`src/rtl/ecc_syndrome_stage_if.sv`:
```
// Stream bundle around the SEC-DED syndrome stage: received words in,
// codeword plus error mask out toward the XOR corrector.
interface ecc_syndrome_stage_if;
    logic        in_valid;
    logic        in_ready;
    logic [12:0] in_cw;
    logic        out_valid;
    logic        out_ready;
    logic [12:0] out_cw;
    logic [12:0] out_mask;
    logic        out_sec;
    logic        out_ded;

    // slave: the syndrome stage itself
    modport slave (
        input  in_valid, in_cw, out_ready,
        output in_ready, out_valid, out_cw, out_mask, out_sec, out_ded
    );

    // master: upstream source plus downstream corrector
    modport master (
        output in_valid, in_cw, out_ready,
        input  in_ready, out_valid, out_cw, out_mask, out_sec, out_ded
    );
endinterface

```
`src/rtl/ecc_syndrome_stage.sv`:
```
// Two-stage SEC-DED syndrome / error-locator for Hamming(13,8) words with
// valid/ready flow control and saturating corrected/uncorrectable counters.
module ecc_syndrome_stage #(
    parameter int CNT_W = 16
) (
    input  logic                clk,
    input  logic                reset_n,
    ecc_syndrome_stage_if.slave bus,
    input  logic                cnt_clr,
    output logic [CNT_W-1:0]    sec_cnt,
    output logic [CNT_W-1:0]    ded_cnt
);

    typedef struct packed {
        logic [12:0] cw;
        logic [3:0]  s;
        logic        pa;
    } s1_t;

    typedef struct packed {
        logic [12:0] cw;
        logic [12:0] mask;
        logic        sec;
        logic        ded;
    } s2_t;

    // s[k] folds every Hamming position whose index has bit k set
    function automatic s1_t syndrome(input logic [12:0] cw);
        s1_t r;
        r.cw = cw;
        r.s  = '0;
        for (int k = 0; k < 4; k++) begin
            for (int p = 1; p <= 12; p++) begin
                if (p[k]) r.s[k] = r.s[k] ^ cw[p];
            end
        end
        r.pa = ^cw;
        return r;
    endfunction

    function automatic s2_t classify(input s1_t r);
        s2_t o;
        o      = '0;
        o.cw   = r.cw;
        if (r.pa) begin
            if (r.s == 4'd0) begin
                o.mask = 13'h0001;
                o.sec  = 1'b1;
            end else if (r.s <= 4'd12) begin
                o.mask = 13'd1 << r.s;
                o.sec  = 1'b1;
            end else begin
                o.ded  = 1'b1;
            end
        end else if (r.s != 4'd0) begin
            o.ded = 1'b1;
        end
        return o;
    endfunction

    logic s1_vld, s2_vld;
    s1_t  s1;
    s2_t  s2;
    logic s1_free, s2_free, out_hs;

    assign s2_free      = !s2_vld || bus.out_ready;
    assign s1_free      = !s1_vld || s2_free;
    assign bus.in_ready = s1_free;
    assign out_hs       = s2_vld && bus.out_ready;

    always_ff @(posedge clk or negedge reset_n) begin
        if (!reset_n) begin
            s1_vld <= 1'b0;
            s1     <= '0;
        end else if (s1_free) begin
            s1_vld <= bus.in_valid;
            if (bus.in_valid) s1 <= syndrome(bus.in_cw);
        end
    end

    // S2 only advances when the corrector has taken (or never had) its word
    always_ff @(posedge clk or negedge reset_n) begin
        if (!reset_n) begin
            s2_vld <= 1'b0;
            s2     <= '0;
        end else if (s2_free) begin
            s2_vld <= s1_vld;
            if (s1_vld) s2 <= classify(s1);
        end
    end

    assign bus.out_valid = s2_vld;
    assign bus.out_cw    = s2.cw;
    assign bus.out_mask  = s2.mask;
    assign bus.out_sec   = s2.sec;
    assign bus.out_ded   = s2.ded;

    // clear wins over a same-cycle increment
    always_ff @(posedge clk or negedge reset_n) begin
        if (!reset_n) begin
            sec_cnt <= '0;
            ded_cnt <= '0;
        end else if (cnt_clr) begin
            sec_cnt <= '0;
            ded_cnt <= '0;
        end else if (out_hs) begin
            if (s2.sec && !(&sec_cnt)) sec_cnt <= sec_cnt + CNT_W'(1);
            if (s2.ded && !(&ded_cnt)) ded_cnt <= ded_cnt + CNT_W'(1);
        end
    end

endmodule

```
`src/flat_wrapper.sv`:
```
// flat-port wrapper written by rule: the top's interface ports become plain ports
module ecc_syndrome_stage_flat 
#(
    parameter int CNT_W = 16
)
  (clk, reset_n, cnt_clr, sec_cnt, ded_cnt, bus_in_valid, bus_in_cw, bus_out_ready, bus_in_ready, bus_out_valid, bus_out_cw, bus_out_mask, bus_out_sec, bus_out_ded);
  ecc_syndrome_stage_if bus_i ();
  input  logic clk;
  input  logic reset_n;
  input  logic cnt_clr;
  output logic [CNT_W-1:0] sec_cnt;
  output logic [CNT_W-1:0] ded_cnt;
  input wire logic [$bits(bus_i.in_valid)-1:0] bus_in_valid;
  input wire logic [$bits(bus_i.in_cw)-1:0] bus_in_cw;
  input wire logic [$bits(bus_i.out_ready)-1:0] bus_out_ready;
  output wire logic [$bits(bus_i.in_ready)-1:0] bus_in_ready;
  output wire logic [$bits(bus_i.out_valid)-1:0] bus_out_valid;
  output wire logic [$bits(bus_i.out_cw)-1:0] bus_out_cw;
  output wire logic [$bits(bus_i.out_mask)-1:0] bus_out_mask;
  output wire logic [$bits(bus_i.out_sec)-1:0] bus_out_sec;
  output wire logic [$bits(bus_i.out_ded)-1:0] bus_out_ded;
  assign bus_i.in_valid = bus_in_valid;
  assign bus_i.in_cw = bus_in_cw;
  assign bus_i.out_ready = bus_out_ready;
  assign bus_in_ready = bus_i.in_ready;
  assign bus_out_valid = bus_i.out_valid;
  assign bus_out_cw = bus_i.out_cw;
  assign bus_out_mask = bus_i.out_mask;
  assign bus_out_sec = bus_i.out_sec;
  assign bus_out_ded = bus_i.out_ded;
  ecc_syndrome_stage #(.CNT_W(CNT_W)) u_core (.clk(clk), .reset_n(reset_n), .bus(bus_i), .cnt_clr(cnt_clr), .sec_cnt(sec_cnt), .ded_cnt(ded_cnt));
endmodule
```
`config.mk`:
```
export PLATFORM = asap7
export DESIGN_NAME = ecc_syndrome_stage_flat
export DESIGN_NICKNAME = d
export VERILOG_FILES = /design/src/rtl/ecc_syndrome_stage_if.sv /design/src/rtl/ecc_syndrome_stage.sv /design/src/flat_wrapper.sv
export SDC_FILE = /design/constraint.sdc
export NUM_CORES = 1
export LEC_CHECK = 0
export BUFFER_PORTS_ARGS = -buffer_cell BUFx3_ASAP7_75t_R
export CAP_MARGIN = 20
export CORE_ASPECT_RATIO = 0.8
export CORE_MARGIN = 3
export CORE_UTILIZATION = 40
export CORNER = TC
export DETAILED_ROUTE_END_ITERATION = 10
export PLACE_DENSITY = 0.71
export SETUP_SLACK_MARGIN = 5.0
export SLEW_MARGIN = 10
export SYNTH_ARGS = -nofsm -noshare
export SYNTH_HDL_FRONTEND = slang
export SYNTH_SLANG_ARGS = --single-unit
```
`constraint.sdc`:
```
# times in ps, capacitances in fF
create_clock -name clk -period 370 [get_ports clk]
set_clock_uncertainty 20 [all_clocks]
set_input_delay 18.5 -clock clk [delete_from_list [all_inputs] [get_ports clk]]
set_output_delay 18.5 -clock clk [all_outputs]
set_load 1 [all_outputs]
```
== Word level (Yosys, flattened, before mapping) ==
Cells that the tools add are included.
W data, S select, Z words.
Cells by class
  add/subtract/negate cells: 2
  muxes and demuxes: 13
  order comparisons: 1
  shift operators: 1
  reductions and logical operators: 21
  bitwise operators: 18
Operators by type and width (count)
  $mux W16: 6
  $mux W14: 3
  $add A16 B1 Y16 const B: 2
  $reduce_and A16 Y1: 2
  $xor A1 B1 Y1: 18
  $reduce_xor A13 Y1: 1
  $shl A1 B4 Y13 const A: 1
  $reduce_and A2 Y1: 4
  $reduce_bool A2 Y1: 3
  $le A4 B4 Y1 const B: 1
  $logic_not A1 Y1: 4
  $logic_not A4 Y1: 1
  $mux W1: 4
  $reduce_bool A4 Y1: 1
  $logic_and A1 B1 Y1: 3
  $logic_or A1 B1 Y1: 2
Storage, ports and cells
  output and inout port bits: 62
  input bits: 18
  flip-flop bits (word level): 80

== Longest topological paths before layout ==
Gate-level depths: netlist of run 1.
  depth in word-level cells: 6
  depth in mapped cells: 8
  depth with buffers taken out: 5

== Worst setup path after synthesis of run 1 ==
Ideal clock, no wire load.
  kind: register -> register
  from: register u_core.sec_cnt[4]
  to: register u_core.sec_cnt[11]
  slack: 67.7 ps
  arrival time: 257.4 ps
  cell stages (with the launch flop): 6
  cell sequence: DFFASRHQNx1 -> OR5x1 -> OR2x2 -> OR4x1 -> OR3x1 -> AOI21x1
On the way
  word-level cells in the longest chain between the ends: 5
  elaborated cells between the ends (all ways): 9
  those cells by class: 1 x add/sub; 3 x mux; 5 x reduce/logical
Ends and longest elaborated chain
  start, declared: RTL line ecc_syndrome_stage.sv:10  | output logic [CNT_W-1:0] sec_cnt,
  start signal, assigned: RTL line ecc_syndrome_stage.sv:107  | if (s2.sec && !(&sec_cnt)) sec_cnt <= sec_cnt + CNT_W'(1);
  branches (longest 5 deep; another with $add A16 B1 Y16)
Several ways; the timed one is not identified. The select of a mux whose other input is x is not followed.
A chain may end at the register's enable or synchronous reset.

== Worst setup path after layout of run 1 ==
  from: register u_core.s1_vld
  to: register u_core.s1[9] (netlist bit)
On the way
  word-level cells in the longest chain between the ends: 3
Ends and longest elaborated chain
  start, declared: RTL line ecc_syndrome_stage.sv:61  | logic s1_vld, s2_vld;
  start signal, assigned: RTL line ecc_syndrome_stage.sv:76  | s1_vld <= bus.in_valid;
  $logic_not A1 Y1: RTL line ecc_syndrome_stage.sv:67  | assign s1_free = !s1_vld || s2_free;
  $logic_or A1 B1 Y1: RTL line ecc_syndrome_stage.sv:67
  $reduce_and A2 Y1 (no line)
  end signal, assigned: RTL line ecc_syndrome_stage.sv:77  | if (bus.in_valid) s1 <= syndrome(bus.in_cw);
  end, declared: RTL line ecc_syndrome_stage.sv:62  | s1_t s1;
Every way passes these cells.

==> results.toml, run 1 <==
[layout]
layout.core_utilization_pct = 54.2
area_growth_pct = 29.3
share_of_final_layout_standard_cells_stronger_than_drive_strength_1_pct = 37.2
antennaDiodeCount = 0
finish.net_count = 640
fillers = 735
final-instance-count-excl-fill = 705

[synthesis]
netlist_area_sq_um = 60.6
synth.ff_latch_count = 80
synthCells = 408
yosysSeqAreaShare_pct = 50.1
synthFlopType = "DFFASRHQNx1"
synth_warnings = 1
async_set_or_reset_register_ratio_after_synthesis_pct = 100
synth_top_area_share_pct = 50.1
synth_top_area_cell = "DFFASRHQNx1"
yosysUniqueCellTypes = 29
post_synth_main_area_contributors = "DFFASRHQNx1, XNOR2x2, INVx1"
post_synth.cell_area_avg_sq_um = 0.148

[detailed_routing]
dr_wl_m4_um = 178
totalWireLength_um = 1370
detail_route.first_pass.iterations = 4
drtIter0Drc = 126
remaining_drc_errors = 0
vias_per_cell = 6.22
detailroute.wirelength.m3_um = 663
length_of_routed_wiring_on_m2_um = 495
routed-via-count = 4388
drtAntennaViolNets = 0
route.detailed.wl_per_inst_um = 1.94

[pwr]
vdd.ir_drop.worst_mv = 2.27
power.static_leakage_nw = 58.4
power-per-cell-area_mw_per_mm2 = 7650
post-layout-total-power_w = 0.000599

[floorplan]
coreArea_sq_um = 144
initial_core_util_pct = 41.9
io-pin-count = 80
floorplan.die_area_sq_um = 336
chipWidth_um = 19.8
placement_rows = 39
die-height_um = 17.0

[clocking]
clk_latency_ps = 65
htreeDepth = 3
cts_tree = "done"
cts_max_path_buffers = 2
tritoncts.num_buffers = 9
cts_num_sinks = 80
clockRootBuffer = "BUFx4"
clk_pin_slew_ps = 26
cts_resized = 0

[sta]
timing_max_transition_violations_final = 0
setup_tns_ps = 0
worst_slack_ps = 45.2
setup_repair_after_global_routing_missed_its_margin = "false"
worst_slew_pin_slew_ps = 196
max_clock_freq_mhz = 3080
min_period_over_period_pct = 87.8
report.final.setup_viol = 0
timing.final.crit_period_ps = 325
timing_hold_violations_final = 0
slew_headroom_pct = 38.7

[setup_path]
worst_setup_path_end_kind = "flip-flop"
worstPathArrival_ps = 354
timing.critical_path.required_ps = 399
crit_path_max_cell_delay_ps = 78
cp_max_fo = 32
number_of_buffers_and_inverters_on_the_critical_path = 2
critical_path_class = "reg2reg"
crit_slowest_cell = "DFFASRHQNx1"
path_depth = 6
reg2regPathDepth = 6
critical_path.startpoint_type = "flip-flop"
path_cells = "OR3x1, AND2x2, BUFx3, NOR2x1, AO21x1, BUFx2"
critPathTopFamily = "simple AND/OR/NAND/NOR gates"

[run_status]
outcome = "finished, final reports clean"

[place]
preCtsSetupSlack_ps = 55.3
detailed_place_hpwl_um = 1000
routabilityCongestion = 0.565
numPlacedInstances = 631
io_buffers = 79

[grt]
globalRouteOverflowTotal = 0
maximum_number_of_pins_on_one_net_before_global_route_repair = 55
grt.total_usage_pct = 5.04
number_of_global_route_vias_before_repair = 4222
grt_pass1_wl_um = 2190

[worst_hold_path]
min_path_cells = 5
min_path_type = "in2reg"

[job]
max-cap-violations = 0
[cell type report]
type,instances,area [sq um],share of cell area (%)
Clock buffer,13,1.55,1.97
Sequential cell,80,30.3,38.7
Clock inverter,3,0.277,0.354
Timing Repair Buffer,142,11.6,14.9
Tie cell,80,3.50,4.47
Inverter,72,3.15,4.02
Tap cell,78,2.27,2.91
Multi-Input combinational cell,237,25.6,32.7
[layout by cell type, fill, tap and decap left out, types with 2 or more instances in the layout]
cell type	instances
XNOR2x1	3
XNOR2x2	23
AND4x1	2
OAI22x1	10
BUFx2	59
AOI21x1	5
AO21x1	22
OR2x2	7
INVx1	72
OA21x2	20
BUFx4	9
INVx4	2
OR3x1	13
DFFASRHQNx1	80
TIEHIx1	80
NOR3x1	2
BUFx8	2
BUFx3	83
OAI21x1	15
OR5x1	11
AND2x2	12
XOR2x2	6
OA211x2	4
NOR2x1	22
AND3x1	12
OR4x1	17
NAND2x1	27
[tightest hold or removal path, stage by stage]
cell	delay, ps
BUFx2	16
BUFx3	18
BUFx2	17
AO21x1	19
BUFx2	18
[per-stage QoR]
step | instance area (sq um) | hold slack [ps]
floorplan | 64.0 | -22.7
global placement | 72.2 | 17.2
finish | 78.3 | 4.44
global route | 78.3 | 0.114
CTS | 78.1 | 0.393
detailed placement | 72.2 | 17.6
[Yosys cell counts (all sizes together), types with 5 or more instances]
library cell and instances:
OR3 13, NAND2 27, AO21 22, BUF 18, AOI21 5, INV 72
DFFASRHQN 80, OR4 18, OAI22 10, AND3 13, OA21 20, OR2 7
NOR2 22, OR5 11, XOR2 6, AND2 13, OAI21 15, XNOR2 26
[layer usage]
metal | part of all wire (%) | GRT usage (%) | up-vias
M1 | - | - | 1675
M2 | 36 | 10.3 | 2434
M3 | 49 | 10.1 | 230
M4 | 13 | 3.26 | 49
M5 | 2.1 | 0.996 | 0
M6 | 0 | 0 | 0
M7 | 0 | 0 | -
[cell families (layout without fill, tap and decap cells)]
group | count (synthesis) | after routing | synth area share, %
simple gates | 129 | 129 | 20.1
buf+inv | 90 | 230 | 7.63
other cells | 1 | 80 | 0.0722
xor+xnor | 32 | 32 | 8.55
flops | 80 | 80 | 50.1
compound gates | 76 | 76 | 13.6
[flip-flops by register name, summed over array words and instances, names as in the netlist]
name / cells
u_core.bus.out_cw: 13
u_core.bus.out_ded: 1
u_core.bus.out_mask: 13
u_core.bus.out_sec: 1
u_core.bus.out_valid: 1
u_core.ded_cnt: 16
u_core.s1: 18
u_core.s1_vld: 1
u_core.sec_cnt: 16
[repair_timing]
action / in CTS / in global routing
hold endpoints to repair: 103 / 2
setup buffers: 0 / 0
hold buffers: 56 / 2
[worst paths after layout]
path                                                            end                           startpoint  slack (ps)
worst min-delay path                      u_core.s1[14]$_DFFE_PN0P_                         bus_in_cw[9]           4
worst max register to register             u_core.s1[9]$_DFFE_PN0P_            u_core.s1_vld$_DFFE_PN0P_          45
min in group asynchronous             u_core.ded_cnt[4]$_DFFE_PN0P_                              reset_n          13
worst min register to register  u_core.bus.out_mask[12]$_DFFE_PN0P_  u_core.bus.out_mask[12]$_DFFE_PN0P_          36
worst max-delay path                       u_core.s1[9]$_DFFE_PN0P_            u_core.s1_vld$_DFFE_PN0P_          45
max in group asynchronous             u_core.sec_cnt[2]$_DFFE_PN0P_                              reset_n         201
[power breakdown]
part	switching [W]	leakage [nW]	total, W	internal, W
Combinational	0.0000909	43.5	0.000185	0.0000941
Sequential	0.0000261	12.6	0.000244	0.000217
Clock	0.0000901	2.26	0.000170	0.0000799
Total	0.000207	58.4	0.000599	0.000391
No activity file was read; power rests on OpenSTA's default activity.
==> inputs of run 2 (changes only) <==
Settings changed: RECOVER_POWER set to 25.
==> run 2 against run 1 <==
Via count is essentially flat. Hold slack lost 0.37 ps. Flip-flop and latch count is the same. Critical path type unchanged. Largest cell class unchanged. Highest routed layer unchanged.
==> results.toml, run 2 (same netlist as run 1, synthesis figures left out) <==
[layout]
largest_register_ff_count = 18
antennaDiodeCount = 0
biggestRegsByFlops = "u_core.s1: 18 flops, u_core.ded_cnt: 16 flops, u_core.sec_cnt: 16 flops"
layout_commonest_cell = "BUFx3"
share_of_final_layout_standard_cells_stronger_than_drive_strength_1_pct = 37.2
multi_input_area_sq_um = 25.6
final_cell_mix = "BUFx3, DFFASRHQNx1, TIEHIx1, INVx1, BUFx2"
fillers = 736
registers.top_by_ff_count = "u_core.s1"
finish.net_count = 640
regArea_sq_um = 30.3
area_growth_pct = 29.2

[pwr]
post-layout-total-power_w = 0.000599
power-per-cell-area_mw_per_mm2 = 7650
power.static_leakage_nw = 58.3
vdd.ir_drop.worst_mv = 2.27

[setup_path]
reg2regPathDepth = 6
cp_max_fo = 32
ff2ff_setup_slack_ps = 45
regToRegStartpoint = "u_core.s1_vld$_DFFE_PN0P_"
critical_path_class = "reg2reg"
r2r-end = "u_core.s1[9]$_DFFE_PN0P_"
worst_setup_path_end_kind = "flip-flop"
worstPathArrival_ps = 354
critical_path.startpoint_type = "flip-flop"
timing.critical_path.required_ps = 399

[sta]
timing.final.crit_period_ps = 325
slew_headroom_pct = 14.1
timing_max_transition_violations_final = 0
setup_repair_after_global_routing_missed_its_margin = "false"
max_clock_freq_mhz = 3080
timing_hold_violations_final = 0
worst_slew_pin_slew_ps = 275
min_period_over_period_pct = 87.8
worst_slack_ps = 45.0
setup_tns_ps = 0
report.final.setup_viol = 0

[clocking]
clk_latency_ps = 65
cts_num_sinks = 80
cts_resized = 0
clk_pin_slew_ps = 26
cts-hold-fix-buffers = 56
cts_tree = "done"
cts_max_path_buffers = 2
tritoncts.num_buffers = 9
post_cts_setup_buffer_count = 0
clockRootBuffer = "BUFx4"
htreeDepth = 3

[detailed_routing]
routed-via-count = 4384
length_of_routed_wiring_on_m2_um = 500
vias_per_cell = 6.22
route.detailed.wl_per_inst_um = 1.94
detail_route.first_pass.iterations = 4
totalWireLength_um = 1370
dr_wl_m4_um = 176
drtIter0Drc = 114
remaining_drc_errors = 0
detailroute.wirelength.m3_um = 661
drtAntennaViolNets = 0

[worst_hold_path]
min_path_type = "in2reg"
min_path_cells = 5
hold_end = "u_core.s1[14]$_DFFE_PN0P_"
holdCritStartpoint = "bus_in_cw[9]"

[grt]
number_of_global_route_vias_before_repair = 4222
grt_pass1_wl_um = 2190
globalRouteOverflowTotal = 0
grt.total_usage_pct = 5.04
maximum_number_of_pins_on_one_net_before_global_route_repair = 55

[floorplan]
initial_core_util_pct = 41.9
floorplan.die_area_sq_um = 336
io-pin-count = 80
coreArea_sq_um = 144
chipWidth_um = 19.8
die-height_um = 17.0
placement_rows = 39

[place]
routabilityCongestion = 0.565
detailed_place_hpwl_um = 1000
io_buffers = 79
preCtsSetupSlack_ps = 55.3

[job]
max-cap-violations = 0

[run_status]
outcome = "finished, final reports clean"
[run 2: changes by cell type in the layout (fill, tap and decap cells not counted)]
cell	delta
BUFx2	+2
BUFx3	-2
[run 2: area by class of cell]
class	count	share of cell area [%]
sequential	80	38.8
multi-input combinational	237	32.7
timing repair buffer	142	14.8
tie	80	4.47
inverter	72	4.03
tap	78	2.91
clock buffer	13	1.98
clock inverter	3	0.354
[run 2: how the worst max path moves through the flow]
stage                                  start                              to  cells past startpoint
2_1_floorplan  u_core.sec_cnt[4]$_DFFE_PN0P_  u_core.sec_cnt[11]$_DFFE_PN0P_                      5
3_3_place_gp   u_core.sec_cnt[4]$_DFFE_PN0P_  u_core.sec_cnt[11]$_DFFE_PN0P_                      5
4_1_cts            u_core.s1_vld$_DFFE_PN0P_        u_core.s1[7]$_DFFE_PN0P_                      6
3_5_place_dp   u_core.sec_cnt[1]$_DFFE_PN0P_  u_core.sec_cnt[11]$_DFFE_PN0P_                      5
5_1_grt            u_core.s1_vld$_DFFE_PN0P_        u_core.s1[9]$_DFFE_PN0P_                      6
6_report           u_core.s1_vld$_DFFE_PN0P_        u_core.s1[9]$_DFFE_PN0P_                      6
[run 2: report_power, final]
| part | internal, W | total (W) | switching [W] | leakage, nW |
|---|---|---|---|---|
| Combinational | 0.0000939 | 0.000185 | 0.0000908 | 43.4 |
| Sequential | 0.000217 | 0.000244 | 0.0000260 | 12.6 |
| Clock | 0.0000799 | 0.000170 | 0.0000905 | 2.26 |
[run 2: worst max-delay path: stages (launching register included)]
cell	delay, ps
DFFASRHQNx1	78
OR3x1	44
AND2x2	70
BUFx3	46
NOR2x1	12
AO21x1	17
BUFx2	18
[run 2: routing by layer]
| metal | GRT usage (%) | vias up | part of all wire, % |
|---|---|---|---|
| M1 | - | 1675 | - |
| M2 | 10.3 | 2432 | 37 |
| M3 | 10.1 | 227 | 48 |
| M4 | 3.26 | 50 | 13 |
| M5 | 0.996 | 0 | 2.1 |
| M6 | 0 | 0 | 0 |
| M7 | 0 | - | 0 |
[run 2: stage by stage]
stage          utilization [%]  cells  area, sq um  hold WS, ps
2_1_floorplan                -    487         64.0        -22.7
3_3_place_gp              50.0    631         72.2         17.2
3_5_place_dp              50.0    631         72.2         17.6
4_1_cts                   54.1    703         78.1        0.393
5_1_grt                   54.2    705         78.2        0.114
6_report                  54.2    705         78.2         4.08
==> inputs of run 3 (changes only) <==
Settings changed: PLACE_DENSITY 0.71 to 0.64.
==> run 3 against run 2 <==
Maximum frequency shrank 1.7%. Flip-flop and latch count is the same. Global-route usage shrank 0.19 points. Critical endpoint is now u_core.ded_cnt[7]$_DFFE_PN0P_. Non-clock buffer count grew 1. Critical path depth shrank 1. Die area is the same. Clock power shrank 6%. First-iteration DRC count shrank 41%. Sequential share of layout area is essentially flat. Count of clock-buffer cells in the layout shrank 1. Largest power group unchanged. Critical path type unchanged.
==> results.toml, run 3 (same netlist as run 1, synthesis figures left out) <==
[setup_path]
cp_max_fo = 9
number_of_buffers_and_inverters_on_the_critical_path = 0
critical_path.startpoint_type = "flip-flop"
critical_path_class = "reg2reg"
crit_path_max_cell_delay_ps = 81
worstPathArrival_ps = 356
timing.critical_path.required_ps = 396
crit_slowest_cell = "DFFASRHQNx1"
critPathTopFamily = "simple AND/OR/NAND/NOR gates"
worst_setup_path_end_kind = "flip-flop"
path_cells = "OR5x1, NOR2x1, AO21x1, OR4x1, AND3x1"

[layout]
share_of_final_layout_standard_cells_stronger_than_drive_strength_1_pct = 37.3
antennaDiodeCount = 0
stdcell_area_sq_um = 78.2
registers.top_by_ff_count = "u_core.s1"
final-instance-count-excl-fill = 706
fillers = 781
finish.net_count = 641
biggestRegsByFlops = "u_core.s1: 18 flops, u_core.ded_cnt: 16 flops, u_core.sec_cnt: 16 flops"
largest_register_ff_count = 18
area_growth_pct = 29.2
final_cell_mix = "DFFASRHQNx1, TIEHIx1, BUFx3, INVx1, BUFx2"

[clocking]
clk_pin_slew_ps = 25
cts_max_path_buffers = 2
tritoncts.num_buffers = 9
cts_num_sinks = 80
cts_tree = "done"
cts_resized = 0
clockRootBuffer = "BUFx4"
clk_latency_ps = 65
htreeDepth = 3

[floorplan]
placement_rows = 39
initial_core_util_pct = 41.9
chipWidth_um = 19.8
coreArea_sq_um = 144
io-pin-count = 80
die-height_um = 17.0
floorplan.die_area_sq_um = 336

[detailed_routing]
drtAntennaViolNets = 0
remaining_drc_errors = 0
drtIter0Drc = 67
vias_per_cell = 6.13
detail_route.first_pass.iterations = 3
routed-via-count = 4328
totalWireLength_um = 1320
route.detailed.wl_per_inst_um = 1.87

[grt]
maximum_number_of_pins_on_one_net_before_global_route_repair = 52
m4_usage_pct = 3.52
groute.layer.m3.usage_pct = 9.29
number_of_global_route_vias_before_repair = 4141
global_route.peak_usage_layer = "M2"
globalRouteOverflowTotal = 0
grt_pass1_wl_um = 2100
grtUsagem2_pct = 10.1
grt.total_usage_pct = 4.85

[sta]
timing_max_transition_violations_final = 0
worst_slew_pin_slew_ps = 246
worst_slack_ps = 39.5
report.final.setup_viol = 0
min_period_over_period_pct = 89.3
setup_repair_after_global_routing_missed_its_margin = "false"
slew_headroom_pct = 23.0
timing_hold_violations_final = 0
max_clock_freq_mhz = 3030
timing.final.crit_period_ps = 330
finalHoldWorstSlack_ps = 4.66
setup_tns_ps = 0

[place]
preCtsSetupSlack_ps = 40.0
routabilityCongestion = 0.538
numPlacedInstances = 630
detailed_place_hpwl_um = 1000
placement.cell_area_sq_um = 72.2
io_buffers = 79

[run_status]
outcome = "finished, final reports clean"

[worst_hold_path]
min_path_type = "in2reg"

[pwr]
power-per-cell-area_mw_per_mm2 = 7520
vdd.ir_drop.worst_mv = 2.64
power.static_leakage_nw = 58.1

[job]
max-cap-violations = 0
## run 3: final timing paths
check	start	end	slack, ps	cells after the start
worst max register to register	u_core.ded_cnt[8]$_DFFE_PN0P_	u_core.ded_cnt[7]$_DFFE_PN0P_	40	5
worst min-delay path	bus_in_cw[9]	u_core.s1[14]$_DFFE_PN0P_	5	5
worst min register to register	u_core.bus.out_mask[12]$_DFFE_PN0P_	u_core.bus.out_mask[12]$_DFFE_PN0P_	36	1
max in group asynchronous	reset_n	u_core.bus.out_cw[4]$_DFFE_PN0P_	235	5
min in group asynchronous	reset_n	u_core.ded_cnt[13]$_DFFE_PN0P_	30	6
worst max-delay path	u_core.ded_cnt[8]$_DFFE_PN0P_	u_core.ded_cnt[7]$_DFFE_PN0P_	40	5
## run 3: worst reg2reg max path, stage by stage (launching register included)
cell and delay, ps:
DFFASRHQNx1 81, OR5x1 60, NOR2x1 40, AO21x1 56, OR4x1 30, AND3x1 25
## run 3: power by group
| group | switching [W] | leakage, nW | internal [W] |
|---|---|---|---|
| clock | 0.0000891 | 2.05 | 0.0000714 |
| sequential | 0.0000260 | 12.6 | 0.000217 |
| combinational | 0.0000902 | 43.5 | 0.0000943 |
## run 3: final cells by class
| class | instances | area [sq um] | share of cell area (%) |
|---|---|---|---|
| inverter | 72 | 3.15 | 4.03 |
| multi-input combinational | 237 | 25.6 | 32.7 |
| tie | 80 | 3.50 | 4.47 |
| clock buffer | 12 | 1.37 | 1.75 |
| tap | 78 | 2.27 | 2.91 |
| timing repair buffer | 143 | 11.7 | 15.0 |
| clock inverter | 4 | 0.321 | 0.410 |
| sequential | 80 | 30.3 | 38.8 |
## run 3: layer usage
layer  share of wire, %  wire, um
M4                   13       169
M7                    0         0
M5                  2.6        34
M6                    0         0
M2                   38       500
M3                   47       615
## run 3: repair_timing
item,4_1_cts,5_1_grt
hold buffers,57,3
setup buffers,0,0
hold endpoints to repair,75,3
## run 3: per-stage QoR
step / power [W] / util [%]
5_1_grt: 0.000615 / 54.2
4_1_cts: 0.000595 / 54.1
2_1_floorplan: 0.000372 / -
3_5_place_dp: 0.000422 / 50.0
3_3_place_gp: 0.000421 / 50.0
6_report: 0.000588 / 54.2
